This run uses the ASAP7 PDK with modified .lib files. The gates' delay, capacitance and power values were changed, so the results differ from those of the original ASAP7. The other PDK files (.lef, .gds, wire RC) are unchanged.

**src/rtl/pipelined_control_unit.sv**
```systemverilog
// Pipelined control unit: decodes the ID opcode, carries control through EX/MEM/WB and
// handles load-use stalls and flushes. Optional stall counter under CTRL_PERF_CNT_EN.
module pipelined_control_unit #(
  parameter int unsigned REG_ADDR_W = 5,
  parameter int unsigned MEM_LAT    = 1
) (
  input  logic                  clk,
  input  logic                  rst_n,
  input  logic                  id_valid_i,
  input  logic [6:0]            id_opcode_i,
  input  logic [REG_ADDR_W-1:0] id_rs1_i,
  input  logic [REG_ADDR_W-1:0] id_rs2_i,
  input  logic [REG_ADDR_W-1:0] id_rd_i,
  input  logic                  flush_i,
  output logic                  stall_o,
  output logic                  illegal_o,
  output logic                  ex_valid_o,
  output logic                  ex_alu_src_o,
  output logic                  ex_branch_o,
  output logic                  ex_jump_o,
  output logic [1:0]            ex_alu_op_o,
  output logic                  mem_valid_o,
  output logic                  mem_read_o,
  output logic                  mem_write_o,
  output logic                  wb_valid_o,
  output logic                  wb_reg_write_o,
  output logic                  wb_mem_to_reg_o,
  output logic [REG_ADDR_W-1:0] wb_rd_o
`ifdef CTRL_PERF_CNT_EN
  ,
  output logic [31:0]           stall_count_o
`endif
);

  localparam logic [6:0] OpR    = 7'b0110011;
  localparam logic [6:0] OpI    = 7'b0010011;
  localparam logic [6:0] OpLoad = 7'b0000011;
  localparam logic [6:0] OpSt   = 7'b0100011;
  localparam logic [6:0] OpBr   = 7'b1100011;
  localparam logic [6:0] OpJal  = 7'b1101111;
  localparam logic [6:0] OpJalr = 7'b1100111;
  localparam logic [6:0] OpLui  = 7'b0110111;
  localparam int unsigned LastMem = MEM_LAT - 1;

  typedef struct packed {
    logic                  valid;
    logic                  illegal;
    logic                  alu_src;
    logic                  branch;
    logic                  jump;
    logic [1:0]            alu_op;
    logic                  mem_read;
    logic                  mem_write;
    logic                  reg_write;
    logic                  mem_to_reg;
    logic [REG_ADDR_W-1:0] rd;
  } ctrl_t;

  ctrl_t dec, ex_d, ex_q, wb_q;
  ctrl_t mem_q [MEM_LAT];
  logic  use_rs1, use_rs2, hazard;

  function automatic logic load_hits(input ctrl_t w, input logic u1, input logic u2,
                                     input logic [REG_ADDR_W-1:0] rs1,
                                     input logic [REG_ADDR_W-1:0] rs2);
    return w.valid && w.mem_read && (w.rd != '0) &&
           ((u1 && (w.rd == rs1)) || (u2 && (w.rd == rs2)));
  endfunction

  always_comb begin
    dec       = '0;
    use_rs1   = 1'b0;
    use_rs2   = 1'b0;
    dec.valid = 1'b1;
    dec.rd    = id_rd_i;
    case (id_opcode_i)
      OpR:    begin dec.alu_op = 2'b10; dec.reg_write = 1'b1; use_rs1 = 1'b1; use_rs2 = 1'b1; end
      OpI:    begin
        dec.alu_op = 2'b11; dec.reg_write = 1'b1; dec.alu_src = 1'b1; use_rs1 = 1'b1;
      end
      OpLoad: begin
        dec.mem_read = 1'b1; dec.mem_to_reg = 1'b1; dec.reg_write = 1'b1;
        dec.alu_src  = 1'b1; use_rs1 = 1'b1;
      end
      OpSt:   begin dec.mem_write = 1'b1; dec.alu_src = 1'b1; use_rs1 = 1'b1; use_rs2 = 1'b1; end
      OpBr:   begin dec.alu_op = 2'b01; dec.branch = 1'b1; use_rs1 = 1'b1; use_rs2 = 1'b1; end
      OpJal:  begin dec.reg_write = 1'b1; dec.jump = 1'b1; end
      OpJalr: begin dec.reg_write = 1'b1; dec.alu_src = 1'b1; dec.jump = 1'b1; use_rs1 = 1'b1; end
      OpLui:  begin dec.alu_op = 2'b11; dec.reg_write = 1'b1; dec.alu_src = 1'b1; end
      default: begin dec.illegal = 1'b1; dec.rd = '0; end
    endcase
    if (dec.rd == '0) dec.reg_write = 1'b0;
  end

  // The last MEM slot is not checked: its load data is ready by the time the consumer hits EX.
  always_comb begin
    hazard = load_hits(ex_q, use_rs1, use_rs2, id_rs1_i, id_rs2_i);
    for (int i = 0; i < int'(MEM_LAT) - 1; i++) begin
      hazard = hazard | load_hits(mem_q[i], use_rs1, use_rs2, id_rs1_i, id_rs2_i);
    end
    hazard = hazard & id_valid_i;
  end

  assign stall_o = hazard & ~flush_i;

  always_comb begin
    ex_d = dec;
    if (!id_valid_i || stall_o || flush_i) ex_d = '0;
  end

  always_ff @(posedge clk or negedge rst_n) begin
    if (!rst_n) begin
      ex_q <= '0;
      wb_q <= '0;
      for (int i = 0; i < int'(MEM_LAT); i++) mem_q[i] <= '0;
    end else begin
      ex_q     <= ex_d;
      mem_q[0] <= ex_q;
      for (int i = 1; i < int'(MEM_LAT); i++) mem_q[i] <= mem_q[i-1];
      wb_q     <= mem_q[LastMem];
    end
  end

  assign illegal_o       = ex_q.illegal;
  assign ex_valid_o      = ex_q.valid;
  assign ex_alu_src_o    = ex_q.alu_src;
  assign ex_branch_o     = ex_q.branch;
  assign ex_jump_o       = ex_q.jump;
  assign ex_alu_op_o     = ex_q.alu_op;
  assign mem_valid_o     = mem_q[LastMem].valid;
  assign mem_read_o      = mem_q[LastMem].mem_read;
  assign mem_write_o     = mem_q[LastMem].mem_write;
  assign wb_valid_o      = wb_q.valid;
  assign wb_reg_write_o  = wb_q.reg_write;
  assign wb_mem_to_reg_o = wb_q.mem_to_reg;
  assign wb_rd_o         = wb_q.rd;

  logic unused_wb;
  assign unused_wb = ^{wb_q.illegal, wb_q.alu_src, wb_q.branch, wb_q.jump, wb_q.alu_op,
                       wb_q.mem_read, wb_q.mem_write};

`ifdef CTRL_PERF_CNT_EN
  logic [31:0] stall_cnt_q;

  always_ff @(posedge clk or negedge rst_n) begin
    if (!rst_n) begin
      stall_cnt_q <= '0;
    end else if (stall_o && (stall_cnt_q != 32'hFFFF_FFFF)) begin
      stall_cnt_q <= stall_cnt_q + 32'd1;
    end
  end

  assign stall_count_o = stall_cnt_q;
`endif

endmodule

```
**config.mk**
```make
export PLATFORM = asap7
export DESIGN_NAME = pipelined_control_unit
export DESIGN_NICKNAME = d
export VERILOG_FILES = /design/src/rtl/pipelined_control_unit.sv
export SDC_FILE = /design/constraint.sdc
export NUM_CORES = 1
export LEC_CHECK = 0
export BUFFER_PORTS_ARGS = -buffer_cell BUFx2_ASAP7_75t_R
export CAP_MARGIN = 20
export CORE_MARGIN = 1
export CORE_UTILIZATION = 45
export CORNER = WC
export DETAILED_ROUTE_END_ITERATION = 10
export GPL_ROUTABILITY_DRIVEN = 0
export GPL_TIMING_DRIVEN = 1
export HOLD_SLACK_MARGIN = 15.0
export MAX_ROUTING_LAYER = M5
export PLACE_DENSITY = 0.7
export SYNTH_ARGS = -nofsm -noshare
export SYNTH_HDL_FRONTEND = slang
export SYNTH_SLANG_ARGS = --single-unit
export WC_NLDM_LIB_FILES = /design/modified/asap7sc7p5t_AO_RVT_SS_nldm_211120.lib /design/modified/asap7sc7p5t_INVBUF_RVT_SS_nldm_220122.lib /design/modified/asap7sc7p5t_OA_RVT_SS_nldm_211120.lib /design/modified/asap7sc7p5t_SIMPLE_RVT_SS_nldm_211120.lib /design/modified/asap7sc7p5t_SEQ_RVT_SS_nldm_220123.lib
```
**constraint.sdc**
```tcl
# times in ps, capacitances in fF
create_clock -name clk -period 400 [get_ports clk]
set_input_delay 20 -clock clk [delete_from_list [all_inputs] [get_ports clk]]
set_output_delay 20 -clock clk [all_outputs]
set_load 2 [all_outputs]
```
**asap7_excerpts/config.mk**
```make
# From asap7/config.mk (excerpt)
# A value set with ?= is a default, which the design's own settings replace.
export DONT_USE_CELLS          = *x1p*_ASAP7* *xp*_ASAP7*
export DONT_USE_CELLS          += SDF* ICG*
export IO_PLACER_H             ?= M4
export IO_PLACER_V             ?= M5
export PLACE_DENSITY ?= 0.60
export MIN_ROUTING_LAYER       ?= M2
export MIN_CLK_ROUTING_LAYER   ?= M4
export MAX_ROUTING_LAYER       ?= M7
```
**asap7_excerpts/tech.lef**
```lef
# From asap7/lef/asap7_tech_1x_201209.lef (excerpt)
LAYER M2
  TYPE ROUTING ;
  DIRECTION HORIZONTAL ;
  WIDTH 0.018 ;
  PITCH 0.045 0.036 ;
END M2
LAYER M3
  TYPE ROUTING ;
  DIRECTION VERTICAL ;
  PITCH 0.036 ;
  WIDTH 0.018 ;
END M3
LAYER M4
  TYPE ROUTING ;
  DIRECTION HORIZONTAL ;
  PITCH 0.048 ;
  WIDTH 0.024 ;
END M4
LAYER M5
  TYPE ROUTING ;
  DIRECTION VERTICAL ;
  PITCH 0.048 ;
  WIDTH 0.024 ;
END M5
LAYER M6
  TYPE ROUTING ;
  DIRECTION HORIZONTAL ;
  PITCH 0.064 ;
  WIDTH 0.032 ;
END M6
LAYER M7
  TYPE ROUTING ;
  DIRECTION VERTICAL ;
  PITCH 0.064 ;
  WIDTH 0.032 ;
  TYPE ROUTING ;
  DIRECTION VERTICAL ;
END M7
# From asap7/lef/asap7sc7p5t_28_R_1x_220121a.lef (excerpt)
SITE asap7sc7p5t
  CLASS CORE ;
  SIZE 0.054 BY 0.270 ;
END asap7sc7p5t
```
**asap7_excerpts/setRC.tcl**
```tcl
# From asap7/setRC.tcl (excerpt)
# kohm/um and fF/um, for estimates until the routed wires are extracted.
set_layer_rc -layer M2 -resistance 4.62311E-02 -capacitance 1.84542E-01
set_layer_rc -layer M3 -resistance 3.63251E-02 -capacitance 1.53955E-01
set_layer_rc -layer M4 -resistance 2.03083E-02 -capacitance 1.89434E-01
set_layer_rc -layer M5 -resistance 1.93005E-02 -capacitance 1.71593E-01
set_layer_rc -layer M6 -resistance 1.18619E-02 -capacitance 1.76146E-01
set_layer_rc -layer M7 -resistance 1.25311E-02 -capacitance 1.47030E-01
set_wire_rc -signal -resistance 3.23151E-02 -capacitance 1.73323E-01
set_wire_rc -clock -resistance 5.13971E-02 -capacitance 1.44549E-01
```
**asap7_excerpts/modified/cells.lib**
```liberty
/* Modified .lib (not the original ASAP7 values) */
/* Excerpt of the modified library that the flow read. It holds, for a selection of cell families,
   the type with the most total area after synthesis (run 1). Some cells of the worst setup path
   after layout (run 1) are included. Some of that path's arcs have their delay table, with only the
   index points near the path's slews and loads. Of an arc's conditions, only those that set its
   delay on the path are kept. Further tables are examples, with their first few index points only.
   Units and nominal conditions, the same in each file, are given once. Other cells, attributes and
   tables are omitted. */
/* /design/modified/asap7sc7p5t_AO_RVT_SS_nldm_211120.lib (modified) */
library (asap7sc7p5t_AO_RVT_SS_nldm_211120) {
  delay_model : table_lookup;
  capacitive_load_unit (1,ff);
  leakage_power_unit : "1pW";
  time_unit : "1ps";
  voltage_unit : "1V";
  nom_voltage : 0.63;
  lu_table_template (delay_template_7x7_x1) {
    variable_1 : input_net_transition;
    variable_2 : total_output_net_capacitance;
  }
  cell (AO221x2_ASAP7_75t_R) {
    area : 0.16038;
    pin (Y) {
      direction : output;
      function : "(A1 * A2) + (B1 * B2) + (C)";
      max_capacitance : 92.16;
      timing () {
        related_pin : "A2";
        timing_sense : positive_unate;
        timing_type : combinational;
        when : "(A1 * B1 * !B2 * !C)";
        cell_fall (delay_template_7x7_x1) {
          index_1 ("5, 10, 20");
          index_2 ("1.44, 2.88");
          values ( \
            "29.5496, 33.0456", \
            "30.3147, 33.8129", \
            "31.5226, 35.0092" \
          );
        }
      }
    }
    pin (A1) {
      direction : input;
      capacitance : 0.589259;
    }
    pin (A2) {
      direction : input;
      capacitance : 0.546171;
    }
    pin (B1) {
      direction : input;
      capacitance : 0.652813;
    }
    pin (B2) {
      direction : input;
      capacitance : 0.608294;
    }
    pin (C) {
      direction : input;
      capacitance : 0.604546;
    }
  }
  cell (AO22x1_ASAP7_75t_R) {
    area : 0.13122;
    leakage_power () {
      value : 2325.58;
    }
    pin (Y) {
      direction : output;
      function : "(A1 * A2) + (B1 * B2)";
      max_capacitance : 46.08;
    }
    pin (A1) {
      direction : input;
      capacitance : 0.46901;
    }
    pin (A2) {
      direction : input;
      capacitance : 0.513917;
    }
    pin (B1) {
      direction : input;
      capacitance : 0.499244;
    }
    pin (B2) {
      direction : input;
      capacitance : 0.533764;
    }
  }
}
/* /design/modified/asap7sc7p5t_INVBUF_RVT_SS_nldm_220122.lib (modified) */
library (asap7sc7p5t_INVBUF_RVT_SS_nldm_211120) {
  lu_table_template (delay_template_7x7_x1) {
    variable_1 : input_net_transition;
    variable_2 : total_output_net_capacitance;
  }
  power_lut_template (power_template_7x7_x1) {
    variable_1 : input_transition_time;
    variable_2 : total_output_net_capacitance;
  }
  cell (BUFx12f_ASAP7_75t_R) {
    area : 0.26244;
    leakage_power () {
      value : 25346.5;
    }
    pin (Y) {
      direction : output;
      function : "A";
      max_capacitance : 368.64;
    }
    pin (A) {
      direction : input;
      capacitance : 2.43688;
    }
  }
  cell (BUFx3_ASAP7_75t_R) {
    area : 0.08748;
    pin (Y) {
      direction : output;
      function : "A";
      max_capacitance : 92.16;
      timing () {
        related_pin : "A";
        timing_sense : positive_unate;
        timing_type : combinational;
        cell_rise (delay_template_7x7_x1) {
          index_1 ("5, 10");
          index_2 ("1.44, 2.88");
          values ( \
            "19.6672, 23.1024", \
            "21.2802, 24.7008" \
          );
        }
      }
    }
    pin (A) {
      direction : input;
      capacitance : 0.658232;
    }
  }
  cell (INVx1_ASAP7_75t_R) {
    area : 0.04374;
    leakage_power () {
      value : 968.806;
    }
    pin (Y) {
      direction : output;
      function : "!A";
      max_capacitance : 46.08;
      timing () {
        related_pin : "A";
        timing_sense : negative_unate;
        timing_type : combinational;
        cell_rise (delay_template_7x7_x1) {
          index_1 ("10, 20, 40");
          index_2 ("0.72, 1.44");
          values ( \
            "6.20392, 8.7053", \
            "8.0613, 10.6153", \
            "10.6889, 14.2179" \
          );
        }
      }
      internal_power () {
        related_pin : "A";
        rise_power (power_template_7x7_x1) {
          index_1 ("5, 10, 20");
          index_2 ("0.72, 1.44, 2.88");
          values ( \
            "0.137106, 0.139223, 0.140727", \
            "0.133187, 0.136204, 0.137977", \
            "0.128696, 0.130782, 0.133004" \
          );
        }
      }
    }
    pin (A) {
      direction : input;
      capacitance : 0.630855;
    }
  }
}
/* /design/modified/asap7sc7p5t_OA_RVT_SS_nldm_211120.lib (modified) */
library (asap7sc7p5t_OA_RVT_SS_nldm_211120) {
  lu_table_template (delay_template_7x7_x1) {
    variable_1 : input_net_transition;
    variable_2 : total_output_net_capacitance;
  }
  cell (OAI21x1_ASAP7_75t_R) {
    area : 0.11664;
    leakage_power () {
      value : 4467.55;
    }
    pin (Y) {
      direction : output;
      function : "(!A1 * !A2) + (!B)";
      max_capacitance : 46.08;
      timing () {
        related_pin : "A1";
        timing_sense : negative_unate;
        timing_type : combinational;
        cell_rise (delay_template_7x7_x1) {
          index_1 ("5, 10, 20");
          index_2 ("0.72, 1.44");
          values ( \
            "11.183, 14.6433", \
            "12.2269, 15.6709", \
            "14.4658, 17.9184" \
          );
        }
      }
    }
    pin (A1) {
      direction : input;
      capacitance : 1.4601;
    }
    pin (A2) {
      direction : input;
      capacitance : 1.2416;
    }
    pin (B) {
      direction : input;
      capacitance : 1.65794;
    }
  }
}
/* /design/modified/asap7sc7p5t_SIMPLE_RVT_SS_nldm_211120.lib (modified) */
library (asap7sc7p5t_SIMPLE_RVT_SS_nldm_211120) {
  lu_table_template (delay_template_7x7_x1) {
    variable_1 : input_net_transition;
    variable_2 : total_output_net_capacitance;
  }
  power_lut_template (power_template_7x7_x1) {
    variable_1 : input_transition_time;
    variable_2 : total_output_net_capacitance;
  }
  cell (AND4x2_ASAP7_75t_R) {
    area : 0.11664;
    leakage_power () {
      value : 3746.77;
    }
    pin (Y) {
      direction : output;
      function : "(A * B * C * D)";
      max_capacitance : 92.16;
      timing () {
        related_pin : "A";
        timing_sense : positive_unate;
        timing_type : combinational;
        cell_rise (delay_template_7x7_x1) {
          index_1 ("5, 10, 20");
          index_2 ("1.44, 2.88, 5.76");
          values ( \
            "45.1858, 52.2178, 63.49", \
            "46.1852, 53.1853, 64.495", \
            "48.3982, 55.3676, 66.6724" \
          );
        }
      }
      internal_power () {
        related_pin : "D";
        rise_power (power_template_7x7_x1) {
          index_1 ("5, 10");
          index_2 ("1.44, 2.88");
          values ( \
            "0.154747, 0.156977", \
            "0.153788, 0.15574" \
          );
        }
      }
    }
    pin (A) {
      direction : input;
      capacitance : 0.678859;
    }
    pin (B) {
      direction : input;
      capacitance : 0.627478;
    }
    pin (C) {
      direction : input;
      capacitance : 0.623015;
    }
    pin (D) {
      direction : input;
      capacitance : 0.644752;
    }
  }
  cell (NAND2x1_ASAP7_75t_R) {
    area : 0.08748;
    leakage_power () {
      value : 1540.05;
    }
    pin (Y) {
      direction : output;
      function : "(!A) + (!B)";
      max_capacitance : 46.08;
      timing () {
        related_pin : "A";
        timing_sense : negative_unate;
        timing_type : combinational;
        cell_rise (delay_template_7x7_x1) {
          index_1 ("5, 10, 20");
          index_2 ("0.72, 1.44");
          values ( \
            "11.926, 15.7076", \
            "13.236, 17.05", \
            "16.0545, 19.8454" \
          );
        }
      }
    }
    pin (A) {
      direction : input;
      capacitance : 1.12838;
    }
    pin (B) {
      direction : input;
      capacitance : 1.12782;
    }
  }
  cell (NOR2x1_ASAP7_75t_R) {
    area : 0.08748;
    leakage_power () {
      value : 2015.27;
    }
    pin (Y) {
      direction : output;
      function : "(!A * !B)";
      max_capacitance : 46.08;
      timing () {
        related_pin : "A";
        timing_sense : negative_unate;
        timing_type : combinational;
        cell_rise (delay_template_7x7_x1) {
          index_1 ("5, 10, 20");
          index_2 ("0.72, 1.44");
          values ( \
            "7.94848, 10.599", \
            "8.87878, 11.549", \
            "10.4893, 13.1794" \
          );
        }
      }
    }
    pin (A) {
      direction : input;
      capacitance : 1.01542;
    }
    pin (B) {
      direction : input;
      capacitance : 1.03211;
    }
  }
  cell (OR4x1_ASAP7_75t_R) {
    area : 0.10206;
    leakage_power () {
      value : 1446.13;
    }
    pin (Y) {
      direction : output;
      function : "(A) + (B) + (C) + (D)";
      max_capacitance : 46.08;
      timing () {
        related_pin : "A";
        timing_sense : positive_unate;
        timing_type : combinational;
        cell_fall (delay_template_7x7_x1) {
          index_1 ("10, 20");
          index_2 ("0.72, 1.44, 2.88");
          values ( \
            "33.4353, 37.6079, 44.2727", \
            "34.5639, 38.7246, 45.3948" \
          );
        }
      }
    }
    pin (A) {
      direction : input;
      capacitance : 0.781123;
    }
    pin (B) {
      direction : input;
      capacitance : 0.718931;
    }
    pin (C) {
      direction : input;
      capacitance : 0.713253;
    }
    pin (D) {
      direction : input;
      capacitance : 0.740174;
    }
  }
  cell (TIEHIx1_ASAP7_75t_R) {
    area : 0.04374;
    leakage_power () {
      value : 2.56174;
    }
    pin (H) {
      direction : output;
      function : "1";
    }
  }
  cell (XNOR2x2_ASAP7_75t_R) {
    area : 0.16038;
    leakage_power () {
      value : 6231.92;
    }
    pin (Y) {
      direction : output;
      function : "(A * B) + (!A * !B)";
      max_capacitance : 92.16;
      timing () {
        related_pin : "A";
        timing_sense : positive_unate;
        timing_type : combinational;
        when : "B";
        cell_fall (delay_template_7x7_x1) {
          index_1 ("5, 10, 20");
          index_2 ("1.44, 2.88");
          values ( \
            "28.129, 31.9912", \
            "29.0533, 32.9035", \
            "30.7518, 34.6192" \
          );
        }
      }
    }
    pin (A) {
      direction : input;
      capacitance : 1.26307;
    }
    pin (B) {
      direction : input;
      capacitance : 1.20231;
    }
  }
}
/* /design/modified/asap7sc7p5t_SEQ_RVT_SS_nldm_220123.lib (modified) */
library (asap7sc7p5t_SEQ_RVT_SS_nldm_220123) {
  lu_table_template (delay_template_7x7) {
    variable_1 : input_net_transition;
    variable_2 : total_output_net_capacitance;
  }
  power_lut_template (passive_power_template_7x1) {
    variable_1 : input_transition_time;
  }
  cell (DFFASRHQNx1_ASAP7_75t_R) {
    area : 0.37908;
    leakage_power () {
      value : 5486.01;
    }
    pin (QN) {
      direction : output;
      function : "IQN";
      max_capacitance : 46.08;
      timing () {
        related_pin : "CLK";
        timing_sense : non_unate;
        timing_type : rising_edge;
        cell_fall (delay_template_7x7) {
          index_1 ("20, 40, 80");
          index_2 ("0.72, 1.44");
          values ( \
            "81.585, 90.4682", \
            "88.1451, 97.0273", \
            "98.61, 107.527" \
          );
        }
      }
    }
    pin (CLK) {
      direction : input;
      capacitance : 0.611915;
      internal_power () {
        when : "(!D * !RESETN * !SETN * !QN)";
        rise_power (passive_power_template_7x1) {
          index_1 ("5, 10");
          values ( \
            "0.343874, 0.341328" \
          );
        }
      }
    }
    pin (D) {
      direction : input;
      capacitance : 0.744214;
    }
    pin (RESETN) {
      direction : input;
      capacitance : 0.992675;
    }
    pin (SETN) {
      direction : input;
      capacitance : 1.44724;
    }
    ff (IQN,IQNN) {
      clear : "!SETN";
      clocked_on : "CLK";
      next_state : "!D";
      preset : "!RESETN";
    }
  }
}
```
# results with the modified .lib
### Use of the excerpt's cells after synthesis (run 1)

Cells by type
* DFFASRHQNx1: count 32, area 12.131 um^2
* INVx1: count 41, area 1.793 um^2
* AND4x2: count 11, area 1.283 um^2
* XNOR2x2: count 6, area 0.962 um^2
* OR4x1: count 5, area 0.510 um^2
* NAND2x1: count 4, area 0.350 um^2
* NOR2x1: count 4, area 0.350 um^2
* OAI21x1: count 3, area 0.350 um^2
* AO22x1: count 2, area 0.262 um^2
* BUFx12f: count 1, area 0.262 um^2
* AO221x2: count 1, area 0.160 um^2
* TIEHIx1: count 1, area 0.044 um^2
* types not in the excerpt (17): count 29, area 2.960 um^2
* all cells: count 140, area 21.418 um^2

### Worst setup path after layout (run 1), arc by arc

Extracted parasitics: loads include the wires, and delays are computed at the effective capacitance, not at the whole load.

* kind: reg2out
* launch clock arrival: 74.6 ps

Arcs
* DFFASRHQNx1: arc CLK->QN, edge in and out rise->fall, wire delay to the input 0.0 ps, input transition 55.3 ps, fanout 2, output load 1.34 fF, arc delay 99.8 ps, output arrival 174.5 ps
* BUFx3: arc A->Y, edge in and out fall->fall, wire delay to the input 0.1 ps, input transition 40.9 ps, fanout 2, output load 2.22 fF, arc delay 35.5 ps, output arrival 210.1 ps
* XNOR2x2: arc A->Y, edge in and out fall->fall, wire delay to the input 0.3 ps, input transition 14.4 ps, fanout 1, output load 0.95 fF, arc delay 28.5 ps, output arrival 238.8 ps
* OR4x1: arc A->Y, edge in and out fall->fall, wire delay to the input 0.1 ps, input transition 11.1 ps, fanout 1, output load 0.87 fF, arc delay 34.4 ps, output arrival 273.3 ps
* OR4x1: arc D->Y, edge in and out fall->fall, wire delay to the input 0.1 ps, input transition 15.6 ps, fanout 1, output load 0.65 fF, arc delay 38.5 ps, output arrival 311.8 ps
* AO221x2: arc A2->Y, edge in and out fall->fall, wire delay to the input 0.0 ps, input transition 14.2 ps, fanout 2, output load 1.78 fF, arc delay 31.6 ps, output arrival 343.4 ps
* INVx1: arc A->Y, edge in and out fall->rise, wire delay to the input 0.2 ps, input transition 13.8 ps, fanout 1, output load 0.72 fF, arc delay 6.9 ps, output arrival 350.6 ps
* BUFx3: arc A->Y, edge in and out rise->rise, wire delay to the input 0.1 ps, input transition 8.1 ps, fanout 1, output load 2.13 fF, arc delay 22.2 ps, output arrival 372.9 ps

* arrival: 373.1 ps
* required time: 380.0 ps
* setup slack: 6.9 ps

# results with the modified .lib
==> results of run 1 <==
## cell type report
cell class,instances,area [µm²]
fillers,259,15.8
flip-flops and latches,32,12.1
multi-input cells,60,6.77
repair buffers,82,6.01
inverters,42,1.85
well taps,50,1.46
tie cells,32,1.40
clock buffers,6,0.802
clock inverters,2,0.117
## worst paths after layout
kind / startpoint / to / slack, ps / cells after the start
worst max-delay path: ex_q[1] / stall_o / 7 / 7
worst min-delay path: id_valid_i / ex_q[4] / 23 / 5
worst max register to register: ex_q[0] / ex_alu_src_o / 8 / 6
worst min register to register: mem_q[4] / wb_rd_o[4] / 51 / 1
max in group asynchronous: rst_n / wb_rd_o[2] / 307 / 3
min in group asynchronous: rst_n / ex_q[4] / 27 / 3
## layer usage
layer	global-route usage	vias up	wire length, µm
M1	-	641	-
M2	0.124	875	128
M3	0.155	105	215
M4	0.0301	27	46
M5	0.0365	0	22
M6	-	0	0
M7	-	-	0
## worst max-delay path, delay by kind of cell, from the launching register on
kind                   cells  cell delay (ps)
AO/OA/AOI/OAI              1               32
XOR/XNOR                   1               28
buffers and inverters      3               65
flip-flops                 1              100
AND/OR/NAND/NOR            2               73
## cell families after synthesis
logic type,share of synthesized area
other,0.00204
xor gates and xnor gates,0.0449
AOI/OAI and AO/OA,0.0844
buffers and inverters,0.116
DFF,0.566
and+or+nand+nor,0.187
## layout by cell type (no fill, tap or decap), types with 2 or more instances in the layout
master | Yosys | final
NAND2x1 | 4 | 4
OAI21x1 | 3 | 3
DFFASRHQNx1 | 32 | 32
TIEHIx1 | 1 | 32
OR4x1 | 5 | 5
AO21x1 | 2 | 2
OR5x1 | 2 | 2
AND4x2 | 11 | 11
AND3x1 | 3 | 3
NOR2x1 | 4 | 4
AND2x2 | 2 | 2
OR3x1 | 2 | 2
XNOR2x2 | 6 | 6
AND3x2 | 2 | 2
OAI22x1 | 2 | 2
BUFx2 | 3 | 85
AO22x1 | 2 | 2
BUFx3 | 0 | 2
INVx1 | 41 | 42
OA21x2 | 3 | 3
## timing repair
item / 4_1_cts / 5_1_grt
gates resized for setup: 1 / 0
endpoints found under the setup margin: 1 / 1
setup buffers: 6 / 1
hold endpoints to repair: 47 / 0
pin swaps: 5 / 1
hold buffers: 31 / 0
## per-stage QoR
stage	hold WS [ps]	cells
after floorplan	-6.84	171
after global placement	50.3	260
after detailed placement	50.2	260
after CTS	19.5	305
after global routing	18.2	306
final	23.3	306
## power by group through the flow
stage,Combinational (mW),Sequential (mW),Clock (mW)
2_1_floorplan,0.0125,0.0714,0
3_3_place_gp,0.0212,0.0714,0
3_5_place_dp,0.0212,0.0714,0
4_1_cts,0.0254,0.0690,0.0745
5_1_grt,0.0267,0.0690,0.0772
6_report,0.0256,0.0690,0.0736
## flip-flops by register name, indices dropped and copies added, names as in the netlist, 2 cells and up
name	flops
ex_q	8
mem_q	6
wb_rd_o	5
ex_alu_op_o	2
==> results.ini, run 1 <==
[grt]
grt_pass1_vias = 1608
grtUsageTotal = 0.0923
grt_pass1_wl_um = 689
grt_max_degree = 33
gr-total-overflow = 0

[pwr]
pwr-share-seq = 0.410
total_power_mw = 0.168
p_int_mw = 0.123
p_sw_mw = 0.0449
p_leak_nw = 576
peakVddDrop_mv = 1.56
switching_share = 0.267
pwr-share-clk = 0.438
p_comb_frac = 0.152
p_per_area_nw_per_um2 = 5510

[die]
die_height_um = 8.90
num_rows = 25
core_um2 = 46.3
ios = 45
start_util = 0.463
die_width_um = 8.90
die_area_um2 = 79.2

[clock_tree]
cts_tree = built
cts_root_buf = BUFx2
path_clk_slew_ps = 55
clock_path_buffers = 2
clock_latency_ps = 74
h-tree-depth = 2
numCtsBuffers = 5
cts_num_sinks = 32

[route]
vias = 1648
wire_per_inst_um = 1.35
wirelength_um = 413
vias_per_cell = 5.39
ant_nets = 0
dr.pass1.iters = 4
drc = 0
first_iter_violations = 15

[min_path]
hold_path.class = input pin to flip-flop

[yosys]
yosys-top-cells-area = DFFASRHQNx1 57%, INVx1 8.4%, AND4x2 6.0%
yosys.area.top_type_share = 0.566
yosysTopAreaCell = DFFASRHQNx1
ys_seq_elements = 32
synth_area_um2 = 21.4
ys_warn_count = 1
post-synth-top-count-cell = INVx1
synth_area_per_cell_um2 = 0.153
yosysSeqAreaShare = 0.566
ys.flop_type = DFFASRHQNx1
synthArstFlopShare = 1.00
ys_types = 29
synth_common_cells = 41 x INVx1, 32 x DFFASRHQNx1, 11 x AND4x2
synthCells = 140

[placed_design]
pre_cts_slack_ps = 60.9
place_area_um2 = 26.8
dp_hpwl_um = 289
portBuffers = 44

[timing]
relSlewSlack = 0.199
fin_ws_ps = 6.93
fmax_mhz = 2540
tns_ps = 0
hold_violations = 0
finClkSkew_ps = 8.38
maxSlewViolCount = 0
setup_viol = 0
fin_crit_sh = 0.983
tightest_slew_ps = 256
rsz0062_at_grt = true
period_needed_ps = 393

[job]
max_cap_violations = 0

[cells_and_area]
areaGrowthSynthToFinish_pct = 42.5
final_util = 0.660
nNetsFinal = 281
antenna_cells = 0
drive_gt1_frac = 0.461
final_area_um2 = 30.5

[worst_setup_path]
worstPathMaxFanout = 2
path_class = flip-flop to output pin
endpoint_kind = output pin
slowest_stage = DFFASRHQNx1
required_ps = 380
start_kind = flip-flop
cp_cell_sequence = BUFx3, XNOR2x2, OR4x1, OR4x1, AO221x2, INVx1, BUFx3
cpPeakStageDelay_ps = 100
worstPathArrival_ps = 373

[run_status]
status = finished, final reports clean

Power figures use the tool's default switching activity.
==> run 2, diff against run 1 <==
Settings changed: CORE_ASPECT_RATIO from default to 1.1.
# results with the modified .lib
==> run 2 against run 1 <==
Core utilization down 0.22 points; largest cell class unchanged; critical path type is now flip-flop to flip-flop; fmax down 1.3%; sequential power about the same; final cell count unchanged.
==> results.ini, run 2 (synthesized netlist as in run 1, its figures left out) <==
[die]
ios = 45
die_width_um = 8.58
num_rows = 26
core_um2 = 45.9
die_area_um2 = 79.2
die_height_um = 9.24
start_util = 0.467

[pwr]
p_leak_nw = 550
p_per_area_nw_per_um2 = 4650
peakVddDrop_mv = 1.15

[timing]
hold_ws_ps = 17.4
relSlewSlack = 0.506
tightest_slew_ps = 158
hold_violations = 0
period_needed_ps = 398
fmax_mhz = 2510
fin_crit_sh = 0.995
finClkSkew_ps = 8.59
maxSlewViolCount = 0
rsz0062_at_grt = true
setup_viol = 0
tns_ps = 0

[placed_design]
portBuffers = 44
place_area_um2 = 26.9
dp_hpwl_um = 306

[route]
dr.pass1.iters = 2
wirelength_um = 421
first_iter_violations = 32
ant_nets = 0
drc = 0
wire_per_inst_um = 1.38
vias_per_cell = 5.36
vias = 1641

[cells_and_area]
final_util = 0.657
nNetsFinal = 280
final_common_cell = BUFx2
largest_reg_flops = 8
antenna_cells = 0
drive_gt1_frac = 0.461
areaGrowthSynthToFinish_pct = 40.8
final_cell_mix = 84 x BUFx2, 41 x INVx1, 32 x DFFASRHQNx1, 32 x TIEHIx1, 11 x AND4x2
fillers = 270
top_register = ex_q
final_area_um2 = 30.2

[clock_tree]
clock_latency_ps = 74
numCtsBuffers = 5
clock_path_buffers = 2
cts_tree = built
cts_root_buf = BUFx2
cts_num_sinks = 32
path_clk_slew_ps = 52
h-tree-depth = 2

[worst_setup_path]
cpPeakStageDelay_ps = 115
reg2reg_slack_ps = 2
path_class = flip-flop to flip-flop
required_ps = 470
rr_endpoint = ex_alu_op_o[0]
worstPathArrival_ps = 469
crit_start = ex_q[0]
crit_top_cell = BUFx2
worstPathMaxFanout = 14
endpoint_kind = flip-flop
reg2reg_depth = 7
slowest_stage = DFFASRHQNx1
start_kind = flip-flop
crit_end = ex_alu_op_o[0]
r2r_start = ex_q[0]
cp_cell_sequence = XNOR2x2, OR5x1, OR4x1, AO221x2, BUFx2, AND3x2, BUFx2

[job]
max_cap_violations = 0

[grt]
gr-total-overflow = 0
grtUsageTotal = 0.0908
grt_pass1_vias = 1593
grt_pass1_wl_um = 697
grt_max_degree = 21

[min_path]
hold_path.class = input pin to flip-flop

[run_status]
status = finished, final reports clean

run 2: metrics by stage:
| step | std cells | setup WS [ps] | total power, mW |
|---|---|---|---|
| final | 306 | 1.85 | 0.140 |
| after global routing | 306 | -7.22 | 0.144 |
| after CTS | 304 | -2.80 | 0.141 |
| after detailed placement | 262 | 60.1 | 0.0928 |
| after global placement | 262 | 65.1 | 0.0924 |
| after floorplan | 171 | 70.8 | 0.0838 |
run 2: cell type report:
cell class	instances	area [µm²]	area share
clock inverter	2	0.117	0.00387
sequential	32	12.1	0.402
timing repair buffer	81	5.99	0.199
clock buffer	5	0.365	0.0121
multi-input combinational	60	6.77	0.224
tie	32	1.40	0.0464
inverter	42	1.87	0.0619
tap	52	1.52	0.0503
run 2: worst min path at each step:
| stage | endpoint | cells after the start | from | slack, ps |
|---|---|---|---|---|
| after floorplan | ex_alu_op_o[0] | 0 | rst_n | -7 |
| after global placement | ex_q[1] | 2 | id_rd_i[1] | 50 |
| after CTS | ex_alu_src_o | 4 | id_opcode_i[6] | 15 |
| after global routing | ex_alu_src_o | 4 | id_opcode_i[6] | 15 |
| final | ex_alu_src_o | 4 | id_opcode_i[6] | 17 |
| after detailed placement | ex_q[0] | 2 | id_rd_i[0] | 50 |
run 2: critical path: cells and delay by family, from the launching register on:
family | cells | cell delay (ps)
and+or+nand+nor | 3 | 122
DFF | 1 | 115
buffers and inverters | 2 | 77
xor gates and xnor gates | 1 | 45
AOI/OAI and AO/OA | 1 | 33
run 2: repair_timing:
item / in CTS / in global routing
setup buffers: 2 / 2
pin swaps: 4 / 4
endpoints found under the setup margin: 1 / 2
gates cloned: 0 / 0
hold buffers: 33 / 0
resized for setup: 1 / 3
endpoints found under the hold margin: 47 / 0
run 2: where the power goes:
group          internal (mW)  switching [mW]
combinational         0.0126          0.0133
sequential            0.0686        0.000363
clock                 0.0154          0.0295
total                 0.0966          0.0431
run 2: routing by layer:
metal	vias up	routed length, µm	GRT usage
M7	-	0	-
M6	0	0	-
M5	0	22	0.0360
M4	28	39	0.0250
M3	99	228	0.157
M2	876	130	0.120
M1	638	-	-
==> run 3, diff against run 2 <==
Settings changed: ABC_AREA from default to 1, PLACE_DENSITY 0.7 to 0.69.
# results with the modified .lib
==> run 3 against run 2 <==
Clock-buffer cell count stayed put; first-iteration DRC count is 56% lower; die area is 7.5% higher; clock skew is 0.91 ps lower; synthesized area is 9.7% higher; final area is 12% higher; combinational power is 14% higher; setup slack better by 32 ps; fmax is 8.7% higher; sequential power hardly changed; register-to-register slack better by 70 ps.
==> results.ini, run 3 <==
[yosys]
yosysSeqAreaShare = 0.516
synthArstFlopShare = 1.00
synthCells = 169
ys_seq_elements = 32
synth_common_cells = 59 x INVx1, 32 x DFFASRHQNx1, 25 x NOR2x1
ys_types = 21
yosysTopAreaCell = DFFASRHQNx1
post-synth-top-count-cell = INVx1
ys_warn_count = 1
synth_area_um2 = 23.5
yosys.area.top_type_share = 0.516
synth_area_per_cell_um2 = 0.139
ys.flop_type = DFFASRHQNx1
yosys-top-cells-area = DFFASRHQNx1 52%, INVx1 11%, NOR2x1 9.3%

[worst_setup_path]
timing.critical_path.buf_inv = 2
start_kind = flip-flop
path_class = flip-flop to output pin
path_depth = 7
worstPathMaxFanout = 4
required_ps = 380
crit_family = flip-flops
reg2reg_slack_ps = 72
worstPathArrival_ps = 346
cp_cell_sequence = XNOR2x2, NOR3x1, INVx1, NOR3x1, AO21x1, AND2x2, BUFx2
slowest_stage = DFFASRHQNx1
crit_top_cell = NOR3x1
cpPeakStageDelay_ps = 127
endpoint_kind = output pin
reg2reg_depth = 9

[route]
drc = 0
vias_per_cell = 4.59
dr.pass1.iters = 2
wire_per_inst_um = 1.09
dr_wl_m4_um = 24
route.layer.m2.wl_um = 122
first_iter_violations = 14
ant_nets = 0
wl_m3_um = 218
vias = 1633
wirelength_um = 387

[clock_tree]
cts_setup_buffers = 0
cts_num_sinks = 32
cts_root_buf = BUFx2
clock_latency_ps = 72
h-tree-depth = 2
path_clk_slew_ps = 51
hold_buffers = 52
cts.repair.resized = 0
cts_tree = built
numCtsBuffers = 5
clock_path_buffers = 2

[pwr]
peakVddDrop_mv = 1.32
pwr-share-seq = 0.472
p_sw_mw = 0.0459
p_per_area_nw_per_um2 = 4330
total_power_mw = 0.146
switching_share = 0.314
p_comb_frac = 0.205
p_leak_nw = 598
p_int_mw = 0.0997
pwr-share-clk = 0.324

[grt]
grt_pass1_wl_um = 656
grt_pass1_vias = 1672
grtUsageTotal = 0.0801
gr-total-overflow = 0
grt_max_degree = 28

[job]
max_cap_violations = 0

[placed_design]
portBuffers = 44
placedCellCount = 295
pre_cts_slack_ps = 103
place_area_um2 = 29.3
dp_hpwl_um = 282

[cells_and_area]
nNetsFinal = 327
antenna_cells = 0
final_util = 0.675
areaGrowthSynthToFinish_pct = 43.8
fillers = 301
final_area_um2 = 33.8
drive_gt1_frac = 0.411
layoutNonFillerInstCount = 356
largest_reg_flops = 8
top_register = ex_q
final_cell_mix = 102 x BUFx2, 59 x INVx1, 32 x DFFASRHQNx1, 32 x TIEHIx1, 25 x NOR2x1
final_common_cell = BUFx2

[die]
die_width_um = 8.89
die_height_um = 9.58
start_util = 0.470
num_rows = 27
die_area_um2 = 85.1
core_um2 = 50.0
ios = 45

[timing]
relSlewSlack = 0.330
period_needed_ps = 366
hold_violations = 0
rsz0062_at_grt = false
tightest_slew_ps = 214
fmax_mhz = 2730
fin_ws_ps = 33.7
maxSlewViolCount = 0
setup_viol = 0
fin_crit_sh = 0.916
hold_ws_ps = 21.3
finClkSkew_ps = 7.68
tns_ps = 0

[run_status]
status = finished, final reports clean

[min_path]
hold_path.class = input pin to async pin

run 3: cell types whose count changed after synthesis, sizes merged, moves of 3 or more:
cell | before | now
AND3 | 5 | 1
INV | 42 | 61
AND2 | 3 | 6
AND4 | 12 | 1
NOR3 | 0 | 13
NOR2 | 4 | 26
AOI22 | 0 | 3
AOI21 | 0 | 4
OR4 | 5 | 0
run 3: cell type report:
class | instances | area [µm²] | share of cell area
flip-flops and latches | 32 | 12.1 | 0.359
inverters | 61 | 2.73 | 0.0807
multi-input cells | 72 | 8.30 | 0.246
tie cells | 32 | 1.40 | 0.0415
repair buffers | 97 | 7.07 | 0.209
clock buffers | 5 | 0.365 | 0.0108
clock inverters | 3 | 0.204 | 0.00604
well taps | 54 | 1.57 | 0.0466
run 3: worst paths after layout:
| kind | startpoint | end |
|---|---|---|
| worst max-delay path | ex_q[4] | stall_o |
| worst min-delay path | rst_n | ex_alu_op_o[1] |
| worst max register to register | ex_q[4] | ex_alu_op_o[0] |
| worst min register to register | ex_q[6] | mem_q[6] |
| max in group asynchronous | rst_n | wb_mem_to_reg_o |
| min in group clk | id_opcode_i[4] | ex_q[8] |
run 3: routing by layer:
layer | global-route usage | share of wire
M3 | 0.153 | 0.56
M4 | 0.0206 | 0.062
M7 | - | 0
M2 | 0.0922 | 0.32
M6 | - | 0
M5 | 0.0305 | 0.054
run 3: worst reg2reg max path, stage delays in order (launching register included):
cell	delay, ps
DFFASRHQNx1	127
XNOR2x2	41
NOR3x1	9
INVx1	9
NOR3x1	9
AO21x1	22
AOI21x1	26
INVx3	23
AOI21x1	13
BUFx2	23
run 3: cells by family (layout without fill, tap and decap cells):
logic type                after synthesis  count (layout)  synth area share
AOI/OAI and AO/OA                      12              12            0.0590
xor gates and xnor gates                8               8            0.0546
buffers and inverters                  64             166             0.128
DFF                                    32              32             0.516
other                                   1              32           0.00186
and+or+nand+nor                        52              52             0.240
run 3: power by group through the flow:
stage               clock network (mW)  registers (mW)  logic, mW
detailed placement                   0          0.0713     0.0228
finish                          0.0473          0.0689     0.0299
global placement                     0          0.0713     0.0227
CTS                             0.0485          0.0689     0.0297
floorplan                            0          0.0712     0.0141
global route                    0.0512          0.0690     0.0313
